Note: the PDK is modified. The flow below ran on IHP SG13G2 with a modified .lib file, in which the cells' delays, pin capacitances and power were randomly rescaled. The results are therefore not those of the original IHP SG13G2. The other PDK files (.lef, .gds, wire RC) are unchanged.

--- config.mk ---
export PLATFORM = ihp-sg13g2
export DESIGN_NAME = hazard_ctrl_mc
export DESIGN_NICKNAME = d
export VERILOG_FILES = /design/src/rtl/hazard_pkg.sv /design/src/rtl/hazard_scoreboard.sv /design/src/rtl/hazard_ctrl_mc.sv
export SDC_FILE = /design/constraint.sdc
export NUM_CORES = 1
export LEC_CHECK = 0
export BUFFER_PORTS_ARGS = -buffer_cell sg13g2_buf_2
export CORE_MARGIN = 20
export CORE_UTILIZATION = 59
export CTS_CLUSTER_SIZE = 8
export DETAILED_ROUTE_END_ITERATION = 6
export LIB_FILES = /design/modified/sg13g2_stdcell_typ_1p20V_25C.lib
export MAX_ROUTING_LAYER = Metal4
export PLACE_DENSITY = 0.82
export SYNTH_ARGS = -nofsm -noshare
export SYNTH_HDL_FRONTEND = slang
export SYNTH_SLANG_ARGS = --single-unit
--- constraint.sdc ---
create_clock -name clk -period 1.2 [get_ports clk]
set_input_delay 0.06 -clock clk [delete_from_list [all_inputs] [get_ports clk]]
set_output_delay 0.06 -clock clk [all_outputs]
set_load 0.01 [all_outputs]
--- src/rtl/hazard_pkg.sv ---
// hazard_pkg: shared types and helpers for the multi-cycle hazard controller.
package hazard_pkg;
  localparam int PERF_W = 32;
  typedef enum logic [1:0] {RUN, LU_STALL, MEM_WAIT, FLUSH} state_e;
  typedef enum logic [2:0] {M_RUN, M_LU, M_MW, M_BR, M_FL} mode_e;
  function automatic int lat_w(input int lat);
    return $clog2(lat + 1);
  endfunction
endpackage

--- src/rtl/hazard_scoreboard.sv ---
// hazard_scoreboard: per-register load countdown with set, clear-all, freeze and two busy read ports.
module hazard_scoreboard import hazard_pkg::*; #(
  parameter int RAW = 5,
  parameter int LOAD_LAT = 1
) (
  input  logic           clk,
  input  logic           rst,
  input  logic           set_i,
  input  logic [RAW-1:0] set_id_i,
  input  logic           clr_i,
  input  logic           freeze_i,
  input  logic [RAW-1:0] rd_a_i,
  input  logic [RAW-1:0] rd_b_i,
  output logic           busy_a_o,
  output logic           busy_b_o
);
  localparam int N = 2 ** RAW;
  localparam int LW = lat_w(LOAD_LAT);
  logic [LW-1:0] cnt_q [N];
  logic [LW-1:0] cnt_d [N];
  always_comb begin
    for (int i = 0; i < N; i++)
      cnt_d[i] = clr_i ? '0 :
                 freeze_i ? cnt_q[i] :
                 (set_i && set_id_i == RAW'(i)) ? LW'(LOAD_LAT) :
                 (cnt_q[i] != '0) ? cnt_q[i] - 1'b1 : cnt_q[i];
  end
  always_ff @(posedge clk or posedge rst)
    if (rst) for (int i = 0; i < N; i++) cnt_q[i] <= '0;
    else cnt_q <= cnt_d;
  assign busy_a_o = cnt_q[rd_a_i] != '0;
  assign busy_b_o = cnt_q[rd_b_i] != '0;
endmodule

--- src/rtl/hazard_ctrl_mc.sv ---
// hazard_ctrl_mc: load-use stall, memory-wait freeze and multi-cycle branch flush sequencing.
// Defining HAZARD_PERF_EN adds saturating perf counters for stalls, redirects and memory waits.
module hazard_ctrl_mc import hazard_pkg::*; #(
  parameter int RAW = 5,
  parameter int LOAD_LAT = 1,
  parameter int FLUSH_CYC = 1
) (
  input  logic              clk,
  input  logic              rst,
`ifdef HAZARD_PERF_EN
  output logic [PERF_W-1:0] perf_lu_cnt,
  output logic [PERF_W-1:0] perf_br_cnt,
  output logic [PERF_W-1:0] perf_mw_cnt,
`endif
  input  logic              id_valid,
  input  logic [RAW-1:0]    id_rs_id,
  input  logic              id_uses_rs,
  input  logic [RAW-1:0]    id_rt_id,
  input  logic              id_uses_rt,
  input  logic [RAW-1:0]    id_rdst_id,
  input  logic              id_is_load,
  input  logic              branch_taken,
  input  logic              mem_busy,
  output logic              pc_write,
  output logic              IF_ID_write,
  output logic              IF_ID_flush,
  output logic              ID_EX_flush,
  output logic              EX_MEM_flush,
  output logic              pipe_hold,
  output logic              stall_o
);
  localparam int FW = $clog2(FLUSH_CYC + 1);
  state_e        state_q, state_d;
  logic [FW-1:0] flush_q, flush_d;
  mode_e         mode;
  logic          busy_rs, busy_rt, hazard, in_flush, issue;
  hazard_scoreboard #(.RAW(RAW), .LOAD_LAT(LOAD_LAT)) u_sb (
    .clk      (clk),
    .rst      (rst),
    .set_i    (issue && id_is_load && id_rdst_id != '0),
    .set_id_i (id_rdst_id),
    .clr_i    (mode == M_BR),
    .freeze_i (mem_busy),
    .rd_a_i   (id_rs_id),
    .rd_b_i   (id_rt_id),
    .busy_a_o (busy_rs),
    .busy_b_o (busy_rt)
  );
  assign hazard = id_valid && ((id_uses_rs && id_rs_id != '0 && busy_rs) ||
                               (id_uses_rt && id_rt_id != '0 && busy_rt));
  // A wait that interrupted a flush resumes it once memory is ready again.
  assign in_flush = state_q == FLUSH || (state_q == MEM_WAIT && flush_q != '0);
  assign mode = mem_busy ? M_MW : branch_taken ? M_BR : in_flush ? M_FL : hazard ? M_LU : M_RUN;
  assign issue = id_valid && (mode == M_RUN || mode == M_FL);
  always_ff @(posedge clk or posedge rst)
    if (rst) begin
      state_q <= RUN;
      flush_q <= '0;
    end else begin
      state_q <= state_d;
      flush_q <= flush_d;
    end
  always_comb begin
    state_d = mode == M_MW ? MEM_WAIT :
              mode == M_LU ? LU_STALL :
              ((mode == M_BR && FLUSH_CYC > 1) || (mode == M_FL && flush_q != FW'(1))) ? FLUSH : RUN;
    flush_d = mode == M_BR ? FW'(FLUSH_CYC - 1) : mode == M_FL ? flush_q - 1'b1 : flush_q;
  end
  always_comb begin
    pc_write     = !rst && (mode == M_RUN || mode == M_BR || mode == M_FL);
    IF_ID_write  = !rst && (mode == M_RUN || mode == M_BR || mode == M_FL);
    IF_ID_flush  = rst || mode == M_BR || mode == M_FL;
    ID_EX_flush  = rst || mode == M_BR || mode == M_LU;
    EX_MEM_flush = rst || mode == M_BR;
    pipe_hold    = !rst && mode == M_MW;
    stall_o      = !rst && mode == M_LU;
  end
`ifdef HAZARD_PERF_EN
  always_ff @(posedge clk or posedge rst)
    if (rst) begin
      perf_lu_cnt <= '0;
      perf_br_cnt <= '0;
      perf_mw_cnt <= '0;
    end else begin
      perf_lu_cnt <= perf_lu_cnt + PERF_W'(mode == M_LU && perf_lu_cnt != '1);
      perf_br_cnt <= perf_br_cnt + PERF_W'(mode == M_BR && perf_br_cnt != '1);
      perf_mw_cnt <= perf_mw_cnt + PERF_W'(mode == M_MW && perf_mw_cnt != '1);
    end
`endif
endmodule

--- ihp-sg13g2_excerpts/config.mk ---
# From ihp-sg13g2/config.mk (excerpt)
# The design's config.mk overrides what is set with ?=.
export DONT_USE_CELLS += \
sg13g2_lgcp_1 \
sg13g2_sighold \
sg13g2_slgcp_1 \
sg13g2_dfrbp_2
export MIN_ROUTING_LAYER    ?= Metal2
export MAX_ROUTING_LAYER    ?= Metal5
--- ihp-sg13g2_excerpts/tech.lef ---
# From ihp-sg13g2/lef/sg13g2_tech.lef (excerpt)
LAYER Metal2
  TYPE ROUTING ;
  DIRECTION VERTICAL ;
  PITCH 0.48 ;
  WIDTH 0.20 ;
END Metal2
LAYER Metal3
  TYPE ROUTING ;
  DIRECTION HORIZONTAL ;
  PITCH 0.42 ;
  WIDTH 0.20 ;
END Metal3
LAYER Metal4
  TYPE ROUTING ;
  DIRECTION VERTICAL ;
  PITCH 0.48 ;
  WIDTH 0.20 ;
END Metal4
LAYER Metal5
  TYPE ROUTING ;
  DIRECTION HORIZONTAL ;
  PITCH 0.42 ;
  WIDTH 0.20 ;
END Metal5
# From ihp-sg13g2/lef/sg13g2_stdcell.lef (excerpt)
SITE CoreSite
  CLASS CORE ;
  SIZE 0.48 BY 3.78 ;
END CoreSite
--- ihp-sg13g2_excerpts/setRC.tcl ---
# From ihp-sg13g2/setRC.tcl (excerpt)
# Resistance in kohm and capacitance in pF, per um of wire. Final timing uses extracted values instead.
set_layer_rc -layer Metal2 -resistance 2.53519E-03 -capacitance 1.69121E-04
set_layer_rc -layer Metal3 -resistance 1.54329E-03 -capacitance 1.82832E-04
set_layer_rc -layer Metal4 -resistance 6.31424E-04 -capacitance 1.66454E-04
set_layer_rc -layer Metal5 -resistance 6.84051E-04 -capacitance 8.57431E-05
set_wire_rc -signal -resistance 2.07259E-03 -capacitance 1.73072E-04
set_wire_rc -clock -resistance 2.48603E-03 -capacitance 1.44812E-04
--- ihp-sg13g2_excerpts/modified/cells.lib ---
/* modified .lib: these are not the original PDK's values */
/* Excerpt of the modified library that the flow read. Cells: for some kinds of gate, the type with
   the most total area after synthesis. Some cells of the worst setup path after synthesis are
   included. Delay tables are given for some arcs of that path, cut to the rows and columns near its
   slews and loads. Where several tables fit an arc's edges, the slowest sets its delay; tables that
   set no delay on this path are left out. Further tables are examples, with their first few index
   points only. Other cells, attributes and tables are omitted. */
/* /design/modified/sg13g2_stdcell_typ_1p20V_25C.lib (modified) */
library (sg13g2_stdcell_typ_1p20V_25C) {
  delay_model : table_lookup;
  capacitive_load_unit (1,pf);
  leakage_power_unit : "1pW";
  time_unit : "1ns";
  voltage_unit : "1V";
  nom_voltage : 1.2;
  power_lut_template (POWER_7x7ds1) {
    variable_1 : input_transition_time;
    variable_2 : total_output_net_capacitance;
  }
  lu_table_template (TIMING_DELAY_7x7ds1) {
    variable_1 : input_net_transition;
    variable_2 : total_output_net_capacitance;
  }
  power_lut_template (passive_POWER_7x1ds1) {
    variable_1 : input_transition_time;
  }
  cell (sg13g2_a21oi_1) {
    area : 9.072;
    cell_leakage_power : 137.372;
    pin (Y) {
      direction : "output";
      function : "!((A1*A2)+B1)";
      max_capacitance : 0.3;
      timing () {
        related_pin : "B1";
        timing_sense : negative_unate;
        timing_type : combinational;
        when : "(A1 * !A2)";
        cell_rise (TIMING_DELAY_7x7ds1) {
          index_1 ("0.0186, 0.0966");
          index_2 ("0.001, 0.0234");
          values ( \
            "0.0424817, 0.170767", \
            "0.0686152, 0.204594" \
          );
        }
      }
    }
    pin (A1) {
      direction : "input";
      capacitance : 0.00340573;
    }
    pin (A2) {
      direction : "input";
      capacitance : 0.00344592;
    }
    pin (B1) {
      direction : "input";
      capacitance : 0.00325247;
    }
  }
  cell (sg13g2_and2_1) {
    area : 9.072;
    cell_leakage_power : 141.738;
    pin (X) {
      direction : "output";
      function : "(A*B)";
      max_capacitance : 0.3;
      timing () {
        related_pin : "A";
        timing_sense : positive_unate;
        timing_type : combinational;
        cell_rise (TIMING_DELAY_7x7ds1) {
          index_1 ("0.0186, 0.0966, 0.174");
          index_2 ("0.001, 0.0234, 0.039");
          values ( \
            "0.0503861, 0.102662, 0.135877", \
            "0.0748503, 0.127866, 0.161023", \
            "0.0909044, 0.144548, 0.177876" \
          );
        }
      }
    }
    pin (A) {
      direction : "input";
      capacitance : 0.00261884;
    }
    pin (B) {
      direction : "input";
      capacitance : 0.0026122;
    }
  }
  cell (sg13g2_buf_1) {
    area : 7.2576;
    pin (X) {
      direction : "output";
      function : "A";
      max_capacitance : 0.3;
      timing () {
        related_pin : "A";
        timing_sense : positive_unate;
        timing_type : combinational;
        cell_rise (TIMING_DELAY_7x7ds1) {
          index_1 ("0.0186, 0.0966, 0.174, 0.3294");
          index_2 ("0.001, 0.0234");
          values ( \
            "0.0397607, 0.092252", \
            "0.0663794, 0.119382", \
            "0.0830304, 0.136623", \
            "0.106326, 0.162163" \
          );
        }
      }
    }
    pin (A) {
      direction : "input";
      capacitance : 0.00248973;
    }
  }
  cell (sg13g2_buf_16) {
    area : 45.36;
    cell_leakage_power : 1122.17;
    pin (X) {
      direction : "output";
      function : "A";
      max_capacitance : 4.8;
    }
    pin (A) {
      direction : "input";
      capacitance : 0.0187549;
    }
  }
  cell (sg13g2_dfrbpq_1) {
    area : 48.9888;
    cell_leakage_power : 464.57;
    pin (Q) {
      direction : "output";
      function : "IQ";
      max_capacitance : 0.3;
      timing () {
        related_pin : "CLK";
        timing_sense : non_unate;
        timing_type : rising_edge;
        cell_rise (TIMING_DELAY_7x7ds1) {
          index_1 ("0.0186, 0.0966");
          index_2 ("0.001, 0.0234");
          values ( \
            "0.115671, 0.163951", \
            "0.143473, 0.192179" \
          );
        }
      }
    }
    pin (CLK) {
      direction : "input";
      capacitance : 0.0034344;
      internal_power () {
        rise_power (passive_POWER_7x1ds1) {
          index_1 ("0.0186, 0.0966");
          values ( \
            "0.0086165, 0.00831519" \
          );
        }
      }
    }
    pin (D) {
      direction : "input";
      capacitance : 0.00176033;
    }
    pin (RESET_B) {
      direction : "input";
      capacitance : 0.00630746;
    }
    ff (IQ,IQN) {
      clear : "RESET_B'";
      clocked_on : "CLK";
      next_state : "D";
    }
  }
  cell (sg13g2_inv_1) {
    area : 5.4432;
    cell_leakage_power : 68.6735;
    pin (Y) {
      direction : "output";
      function : "!(A)";
      max_capacitance : 0.3;
      timing () {
        related_pin : "A";
        timing_sense : negative_unate;
        timing_type : combinational;
        cell_rise (TIMING_DELAY_7x7ds1) {
          index_1 ("0.0186, 0.0966, 0.174");
          index_2 ("0.18, 0.3");
          values ( \
            "0.559627, 0.917451", \
            "0.608632, 0.965748", \
            "0.653313, 1.01155" \
          );
        }
      }
    }
    pin (A) {
      direction : "input";
      capacitance : 0.00369901;
    }
  }
  cell (sg13g2_mux4_1) {
    area : 38.1024;
    cell_leakage_power : 325.483;
    pin (X) {
      direction : "output";
      function : "(A0*(!S0*!S1))+(A1*(S0*!S1))+(A2*(!S0*S1))+(A3*(S0*S1))";
      max_capacitance : 0.3;
      timing () {
        related_pin : "A0";
        timing_sense : positive_unate;
        timing_type : combinational;
        cell_rise (TIMING_DELAY_7x7ds1) {
          index_1 ("0.0186, 0.0966, 0.174");
          index_2 ("0.001, 0.0234");
          values ( \
            "0.098995, 0.156366", \
            "0.122721, 0.180189", \
            "0.142562, 0.200713" \
          );
        }
      }
      internal_power () {
        related_pin : "S1";
        rise_power (POWER_7x7ds1) {
          index_1 ("0.0186, 0.0966, 0.174");
          index_2 ("0.001, 0.0234, 0.039");
          values ( \
            "0.00490807, 0.00510554, 0.0051357", \
            "0.00510171, 0.0053409, 0.00535661", \
            "0.0052812, 0.00546211, 0.00550963" \
          );
        }
      }
    }
    pin (A0) {
      direction : "input";
      capacitance : 0.00294934;
    }
    pin (A1) {
      direction : "input";
      capacitance : 0.00292532;
    }
    pin (A2) {
      direction : "input";
      capacitance : 0.00294791;
    }
    pin (A3) {
      direction : "input";
      capacitance : 0.00301338;
    }
    pin (S0) {
      direction : "input";
      capacitance : 0.00874371;
    }
    pin (S1) {
      direction : "input";
      capacitance : 0.00531913;
    }
  }
  cell (sg13g2_nand2_1) {
    area : 7.2576;
    cell_leakage_power : 112.931;
    pin (Y) {
      direction : "output";
      function : "!(A*B)";
      max_capacitance : 0.3;
      timing () {
        related_pin : "B";
        timing_sense : negative_unate;
        timing_type : combinational;
        cell_fall (TIMING_DELAY_7x7ds1) {
          index_1 ("0.6408, 1.263");
          index_2 ("0.001, 0.0234");
          values ( \
            "0.079373, 0.222561", \
            "0.102942, 0.3027" \
          );
        }
      }
    }
    pin (A) {
      direction : "input";
      capacitance : 0.00366513;
    }
    pin (B) {
      direction : "input";
      capacitance : 0.00378221;
    }
  }
  cell (sg13g2_nor3_1) {
    area : 9.072;
    cell_leakage_power : 78.9198;
    pin (Y) {
      direction : "output";
      function : "!(A+B+C)";
      max_capacitance : 0.3;
      timing () {
        related_pin : "A";
        timing_sense : negative_unate;
        timing_type : combinational;
        cell_rise (TIMING_DELAY_7x7ds1) {
          index_1 ("0.0186, 0.0966, 0.174");
          index_2 ("0.001, 0.0234");
          values ( \
            "0.0660193, 0.237018", \
            "0.0880124, 0.260566", \
            "0.101369, 0.279227" \
          );
        }
      }
    }
    pin (A) {
      direction : "input";
      capacitance : 0.0040046;
    }
    pin (B) {
      direction : "input";
      capacitance : 0.00401961;
    }
    pin (C) {
      direction : "input";
      capacitance : 0.00385535;
    }
  }
  cell (sg13g2_o21ai_1) {
    area : 9.072;
    cell_leakage_power : 144.37;
    pin (Y) {
      direction : "output";
      function : "!((A1+A2)*B1)";
      max_capacitance : 0.3;
      timing () {
        related_pin : "A1";
        timing_sense : negative_unate;
        timing_type : combinational;
        cell_rise (TIMING_DELAY_7x7ds1) {
          index_1 ("0.0186, 0.0966");
          index_2 ("0.001, 0.0234, 0.039");
          values ( \
            "0.0655047, 0.219154, 0.324364", \
            "0.0934413, 0.250911, 0.356399" \
          );
        }
      }
      internal_power () {
        related_pin : "B1";
        rise_power (POWER_7x7ds1) {
          index_1 ("0.0186, 0.0966, 0.174");
          index_2 ("0.001, 0.0234");
          values ( \
            "0.000949377, 0.00123727", \
            "0.000863401, 0.00110496", \
            "0.000946523, 0.00102387" \
          );
        }
      }
    }
    pin (A1) {
      direction : "input";
      capacitance : 0.00401214;
    }
    pin (A2) {
      direction : "input";
      capacitance : 0.00397531;
    }
    pin (B1) {
      direction : "input";
      capacitance : 0.00381946;
    }
  }
  cell (sg13g2_or2_2) {
    area : 10.8864;
    cell_leakage_power : 131.133;
    pin (X) {
      direction : "output";
      function : "(A+B)";
      max_capacitance : 0.6;
      timing () {
        related_pin : "A";
        timing_sense : positive_unate;
        timing_type : combinational;
        cell_rise (TIMING_DELAY_7x7ds1) {
          index_1 ("0.0186, 0.0966, 0.174");
          index_2 ("0.001, 0.0468, 0.078");
          values ( \
            "0.0685747, 0.142333, 0.187296", \
            "0.111366, 0.185915, 0.230861", \
            "0.140597, 0.217354, 0.262226" \
          );
        }
      }
    }
    pin (A) {
      direction : "input";
      capacitance : 0.00221048;
    }
    pin (B) {
      direction : "input";
      capacitance : 0.00205527;
    }
  }
}
(results with the modified .lib)
# Word level (Yosys, flattened, before mapping)
# Index checks and enable logic that the tools add are counted.
# Widths: inputs -> output; s select.
[op_classes]
n_eq_ne = 38
order_cmp = 2
addsub = 33
n_reduce_logical = 60
n_bitwise = 3
n_mux = 143
[ops]
columns = ["op", "count"]
rows = [
  ["$mux 1", 135],
  ["$eq 5x5->1 const B", 16],
  ["$logic_and 1x1->1", 45],
  ["$eq 5x4->1 const B", 8],
  ["$sub 1x1->1 const B", 33],
  ["$eq 5x3->1 const B", 4],
  ["$reduce_bool 5->1", 3],
  ["$ge 6x6->1 const B", 2],
  ["$not 5->6", 2],
  ["$bmux 1 s5", 2],
  ["$eq 5x2->1 const B", 2],
  ["$mux 3", 3],
  ["$logic_or 1x1->1", 8],
  ["$eq 3x2->1 const B", 2],
  ["$mux 2", 3],
  ["$eq 5x1->1 const B", 1],
  ["$logic_not 5->1", 1],
  ["$eq 2x2->1 const B", 2],
  ["$eq 3x1->1 const B", 1],
  ["$eq 3x3->1 const B", 1],
  ["$logic_not 3->1", 1],
  ["$ne 2x1->1 const B", 1],
  ["$reduce_bool 2->1", 1],
  ["$logic_not 1->1", 1],
  ["$not 1->1", 1],
]
[totals]
input_bits = 23
word_cells = 313
out_inout_bits = 7
regBits = 35

# Longest topological paths before layout
[depth]
depth_word = 20
ltp_mapped = 10
ltp_nobuf = 6

# Modules after synthesis
# From an unflattened synthesis, not the netlist that was laid out.
[unflattened]
cells_unflattened = 258
area_unflattened_um2 = 4091.4
[modules_own_cells]
columns = ["mod", "seq_area_each_um2", "cells_each", "area_per_inst_um2", "instances"]
rows = [
  ["hazard_scoreboard", 1567.6, 219, 3632.4, 1],
  ["hazard_ctrl_mc", 147.0, 39, 459.0, 1],
]

# Worst setup path before layout
# No wires, ideal clock.
[synth_path]
kind = "input-to-output"
startpoint = "input rst"
endpoint = "output pc_write"
arrival_time_ns = 1.075
cell_stages = 4
path_buffers = 1
required_time_ns = 1.140
setup_slack_ns = 0.065
cell_sequence = "inv_1 -> nand2_1 -> a21oi_1 -> buf_1"
[synth_between]
elab_chain_len = 2
[synth_rtl]
columns = ["item", "line", "text"]
rows = [
  ["start: declaration", "hazard_ctrl_mc.sv:9", "input logic rst,"],
  ["$logic_not 1->1 (no source line)", "--", ""],
  ["$logic_and 1x1->1", "--", ""],
  ["end: declaration", "hazard_ctrl_mc.sv:24", "output logic pc_write,"],
]
# Every way passes these cells.

# Worst setup path in the final report
[layout_path]
startpoint = "register u_sb.cnt_q[28] (netlist name)"
endpoint = "output ID_EX_flush"
[layout_between]
elab_chain_len = 13
elab_cells_between_ends = 18
cone_classes = "2 x eq/ne; 10 x mux; 6 x reduce/logical"
[layout_rtl]
columns = ["item", "line", "text"]
rows = [
  ["start: declaration", "hazard_scoreboard.sv:19", "logic [LW-1:0] cnt_q [N];"],
  ["start signal: assignment", "hazard_scoreboard.sv:30", "else cnt_q <= cnt_d;"],
  ["$bmux 1 s5, on equally long branches", "hazard_scoreboard.sv:31, hazard_scoreboard.sv:32", ""],
  ["$mux 1, on equally long branches (2 in series)", "hazard_scoreboard.sv:31, hazard_scoreboard.sv:32", ""],
  ["$logic_and 1x1->1, on equally long branches", "hazard_ctrl_mc.sv:49, hazard_ctrl_mc.sv:50", ""],
  ["$logic_or 1x1->1 (*)", "hazard_ctrl_mc.sv:49", "assign hazard = id_valid && ((id_uses_rs && id_rs_id != '0 && busy_rs) ||"],
  ["$logic_and 1x1->1 (*)", "hazard_ctrl_mc.sv:49", ""],
  ["$mux 1 (*)", "hazard_ctrl_mc.sv:53", "assign mode = mem_busy ? M_MW : branch_taken ? M_BR : in_flush ? M_FL : hazard ? M_LU : M_RUN;"],
  ["$mux 3 (*) (3 in series)", "hazard_ctrl_mc.sv:53", ""],
  ["$eq 3x2->1", "hazard_ctrl_mc.sv:73", "ID_EX_flush = rst || mode == M_BR || mode == M_LU;"],
  ["$logic_or 1x1->1", "hazard_ctrl_mc.sv:73", ""],
  ["$logic_or 1x1->1 (*)", "hazard_ctrl_mc.sv:73", ""],
  ["end: declaration", "hazard_ctrl_mc.sv:27", "output logic ID_EX_flush,"],
]
# Every way passes the cells marked *; elsewhere a longest branch is shown, timed or not. The select of a mux whose other input is x is not followed.

# Use of the excerpt's cells after synthesis
[synth_cells_by_type]
columns = ["cell_type", "count", "total_area_um2"]
rows = [
  ["dfrbpq_1", 34, 1665.6],
  ["mux4_1", 10, 381.0],
  ["o21ai_1", 38, 344.7],
  ["nand2_1", 39, 283.0],
  ["buf_16", 5, 226.8],
  ["or2_2", 12, 130.6],
  ["nor3_1", 6, 54.4],
  ["a21oi_1", 5, 45.4],
  ["and2_1", 5, 45.4],
  ["inv_1", 8, 43.5],
  ["buf_1", 2, 14.5],
  ["types not in the excerpt (23)", 88, 1074.0],
  ["all cells", 252, 4309.1],
]

# Cell delays on the worst setup path before layout
# No wires, ideal clock.
[synth_launch]
kind = "input-to-output"
port_arrival_ns = 0.0600
[synth_arcs]
columns = ["cell_type", "pins", "edges", "input_slew_ns", "fanout", "load_cap_pF", "arc_delay_ns"]
rows = [
  ["inv_1", "A -> Y", "fall -> rise", 0.0000, 36, 0.2227, 0.6754],
  ["nand2_1", "B -> Y", "rise -> fall", 0.9732, 1, 0.0032, 0.1088],
  ["a21oi_1", "B1 -> Y", "fall -> rise", 0.0897, 2, 0.0125, 0.1359],
  ["buf_1", "A -> X", "rise -> rise", 0.1308, 1, 0.0100, 0.0951],
]
[synth_path_end]
arrival_time_ns = 1.0752
required_time_ns = 1.1400
setup_slack_ns = 0.0648

(results with the modified .lib)
==> impl_metrics.csv <==
group,metric,value,unit
global_routing,grt_pass1_wl,12600,microns
clocking,cts.sinks,34,
worst_setup_path,crit_type,"flip-flop to output pin",
place,place_congestion,0.719,
worst_setup_path,cpLargestDelayFamily,"simple AND/OR/NAND/NOR gates",
layout,nets,333,
clocking,h-tree-depth,3,
place,io_buffers,29,
worst_hold_path,hold_path_depth,2,
clocking,clkSlewWorstSetupHoldPaths,0.03,ns
worst_setup_path,crit_path_max_fanout,3,
global_routing,overflow,0,
synthesis,synth_top_area_share,0.387,
power_and_ir_drop,power.leakage,151,nW
synthesis,ys_warn_count,1,
floorplan,num_rows,21,
detailed_routing,avgRoutedWirePerCell,25.8,microns
detailed_routing,drc_errors,0,
detailed_routing,drt-total-wl,8090,microns
timing,drv_fanout,0,
worst_setup_path,r2r_slack,-0.02,ns
synthesis,synthCells,252,
worst_setup_path,crit_buf_inv,2,
synthesis,ys_seq_area_frac,0.387,
worst_setup_path,r2r-start,"u_sb.cnt_q[28]$_DFFE_PP0P_",
worst_hold_path,min_to,"state_q[0]$_DFF_PP0_",
synthesis,synth_nets,275,
detailed_routing,viasPerCell,6.45,
global_routing,grt_usage,0.0992,
floorplan,io_pins,30,
synthesis,netlist_top_cells_area,"dfrbpq_1, mux4_1, o21ai_1",
worst_setup_path,critPathRequiredTime,1.14,ns
detailed_routing,drtPass1Iterations,4,
synthesis,yosysUniqueCellTypes,34,
floorplan,initial_core_util,0.639,
floorplan,die_w,125,microns
timing,relSlewSlack,0.876,
worst_hold_path,hp-start,"branch_taken",
worst_setup_path,slowest_stage,"a221oi_1",
synthesis,synth-seq-cells,34,
layout,fin_cells,314,
timing,fin_worst_skew,0.00375,ns
synthesis,syn_area_per_cell,17.1,sq um
clocking,hold_buffers,0,
worst_setup_path,worst-r2r-cell-count,9,
timing,period_needed,1.25,ns
place,dp_cells,293,
status,status,"finished, violations left",
floorplan,die_y,125,microns
floorplan,taps,0,
layout,final_layout_size_suffix_gt1_frac,0.226,
detailed_routing,ant_nets,0,
timing,worst_pin_slew,0.310,ns
floorplan,die-area,15700,sq um
worst_setup_path,critical_path.cell_chain,"mux2_1 > a221oi_1 > nor4_1 > or3_1 > a21o_2 > buf_8 > or2_2 > buf_2",
clocking,cts_buffer_depth,2,
job,maxCapViolCount,0,
worst_hold_path,min_path_type,"input pin to flip-flop",
timing,hold_violations,0,
clocking,clkLatencyLatePin,0.18,ns
power_and_ir_drop,powerDensity,431,nW/um^2
synthesis,synth_area,4310,sq um
timing,slew_violations,0,
worst_setup_path,crit_arrival,1.19,ns
layout,diodes,0,
layout,area_delta_synth_final,8.04,%
clocking,cts-root-buf,"buf_4",
power_and_ir_drop,ir_drop,0.00446,V
layout,stdcell_area,4660,sq um
timing,fin_ws,-0.0517,ns
timing,post-route-period-util,1.04,
global_routing,antenna_found_initial,0,
worst_setup_path,cpPeakStageDelay,0.17,ns
timing,finalSetupViolCount,5,
global_routing,grt_max_degree,9,
synthesis,yosys.area.top_type,"dfrbpq_1",
worst_setup_path,start_kind,"flip-flop",
timing,rsz0062_at_grt,"true",
worst_setup_path,endpoint_kind,"output pin",
global_routing,grt_pass1_vias,2051,
timing,whs,0.0246,ns
place,dp_hpwl,6340,microns
timing,max_freq,0.799,GHz
worst_setup_path,timing.rr.end,"u_sb.cnt_q[10]$_DFFE_PP0P_",
status,violations,"negative setup slack",
detailed_routing,drt_iter0_markers,98,
clocking,cts_tree,"done",
place,postPlaceCellArea,4390,sq um
detailed_routing,vias,2025,
clocking,cts_made_buffers,9,
floorplan,core_area,6740,sq um
cells in the mapped netlist (all sizes together):
cell	count
nand2	39
buf	16
nand2b	10
nor4	5
a21oi	5
mux4	10
and2	5
a21o	2
dlygate4sd2	1
inv	8
nand3	17
or3	1
dfrbpq	34
o21ai	38
nand4	4
nor3	7
and3	2
a22oi	2
nor2b	7
nor2	7
a221oi	2
mux2	12
nand3b	2
and4	2
or2	14
power by group:
group | internal (mW) | total (mW) | switching, mW
registers | 1.20 | 1.20 | 0.00286
logic | 0.0908 | 0.230 | 0.140
clock network | 0.268 | 0.574 | 0.306
cell type report:
type,instances,area [sq um]
Clock buffer,9,131
Timing Repair Buffer,64,577
Fill cell,326,2090
Inverter,8,43.5
Clock inverter,6,32.7
Multi-Input combinational cell,193,2200
Sequential cell,34,1670
cells in the final DEF (no fill, tap or decap), drive strengths merged:
cell type / count
nand4: 4
or2: 14
nand2b: 10
inv: 14
and4: 2
dfrbpq: 34
o21ai: 38
mux4: 10
and2: 5
nor2b: 7
mux2: 12
and3: 2
nand3b: 2
nor4: 5
buf: 73
nor2: 7
a21o: 2
nor3: 7
a21oi: 5
a22oi: 2
a221oi: 2
nand3: 17
nand2: 39
or3: 1
sequential cells by signal, indices dropped and copies added (netlist names):
register	cells
flush_q	1
state_q	2
u_sb.cnt_q	31
cells by family (layout without fill, tap and decap cells):
group / count (synthesis) / in the layout / share of synthesized area
compound gates: 49 / 49 / 0.108
simple gates: 122 / 122 / 0.259
mux: 22 / 22 / 0.139
flops: 34 / 34 / 0.387
buf+inv: 25 / 87 / 0.108
metal layers:
metal   track usage  up-vias  wire (microns)
Metal4     0.000896        0             196
Metal5            -        -               0
Metal1            -     1051               -
Metal2        0.181      940            4100
Metal3        0.112       34            3800
per-stage QoR:
stage	setup WS, ns	setup TNS [ns]	util	power, mW
floorplan	0.0648	0	-	1.39
global placement	0.0176	0	0.651	1.43
detailed placement	-0.00837	-0.00837	0.651	1.43
CTS	-0.0642	-0.191	0.689	2.01
global route	-0.112	-1.48	0.690	2.07
finish	-0.0517	-0.100	0.690	2.01
how the worst max path moves through the flow:
| stage | slack [ns] | endpoint | from | cells past startpoint |
|---|---|---|---|---|
| 2_1_floorplan | 0.06 | pc_write | rst | 4 |
| 3_3_place_gp | 0.02 | u_sb.cnt_q[10]$_DFFE_PP0P_ | id_rt_id[0] | 10 |
| 3_5_place_dp | -0.008 | u_sb.cnt_q[10]$_DFFE_PP0P_ | id_rt_id[1] | 10 |
| 4_1_cts | -0.06 | ID_EX_flush | u_sb.cnt_q[29]$_DFFE_PP0P_ | 8 |
| 5_1_grt | -0.11 | ID_EX_flush | u_sb.cnt_q[0]$_DFFE_PP0P_ | 8 |
| 6_report | -0.05 | ID_EX_flush | u_sb.cnt_q[28]$_DFFE_PP0P_ | 8 |
what timing repair did:
action                                  in CTS  in global routing
endpoints found under the setup margin       3                 29
gates resized for setup                      9                  3
hold endpoints to repair                     0                  0
gates cloned                                 0                  0
pin swaps                                    5                  7
setup buffers                                6                  2
(Power assumes the default switching activity.)
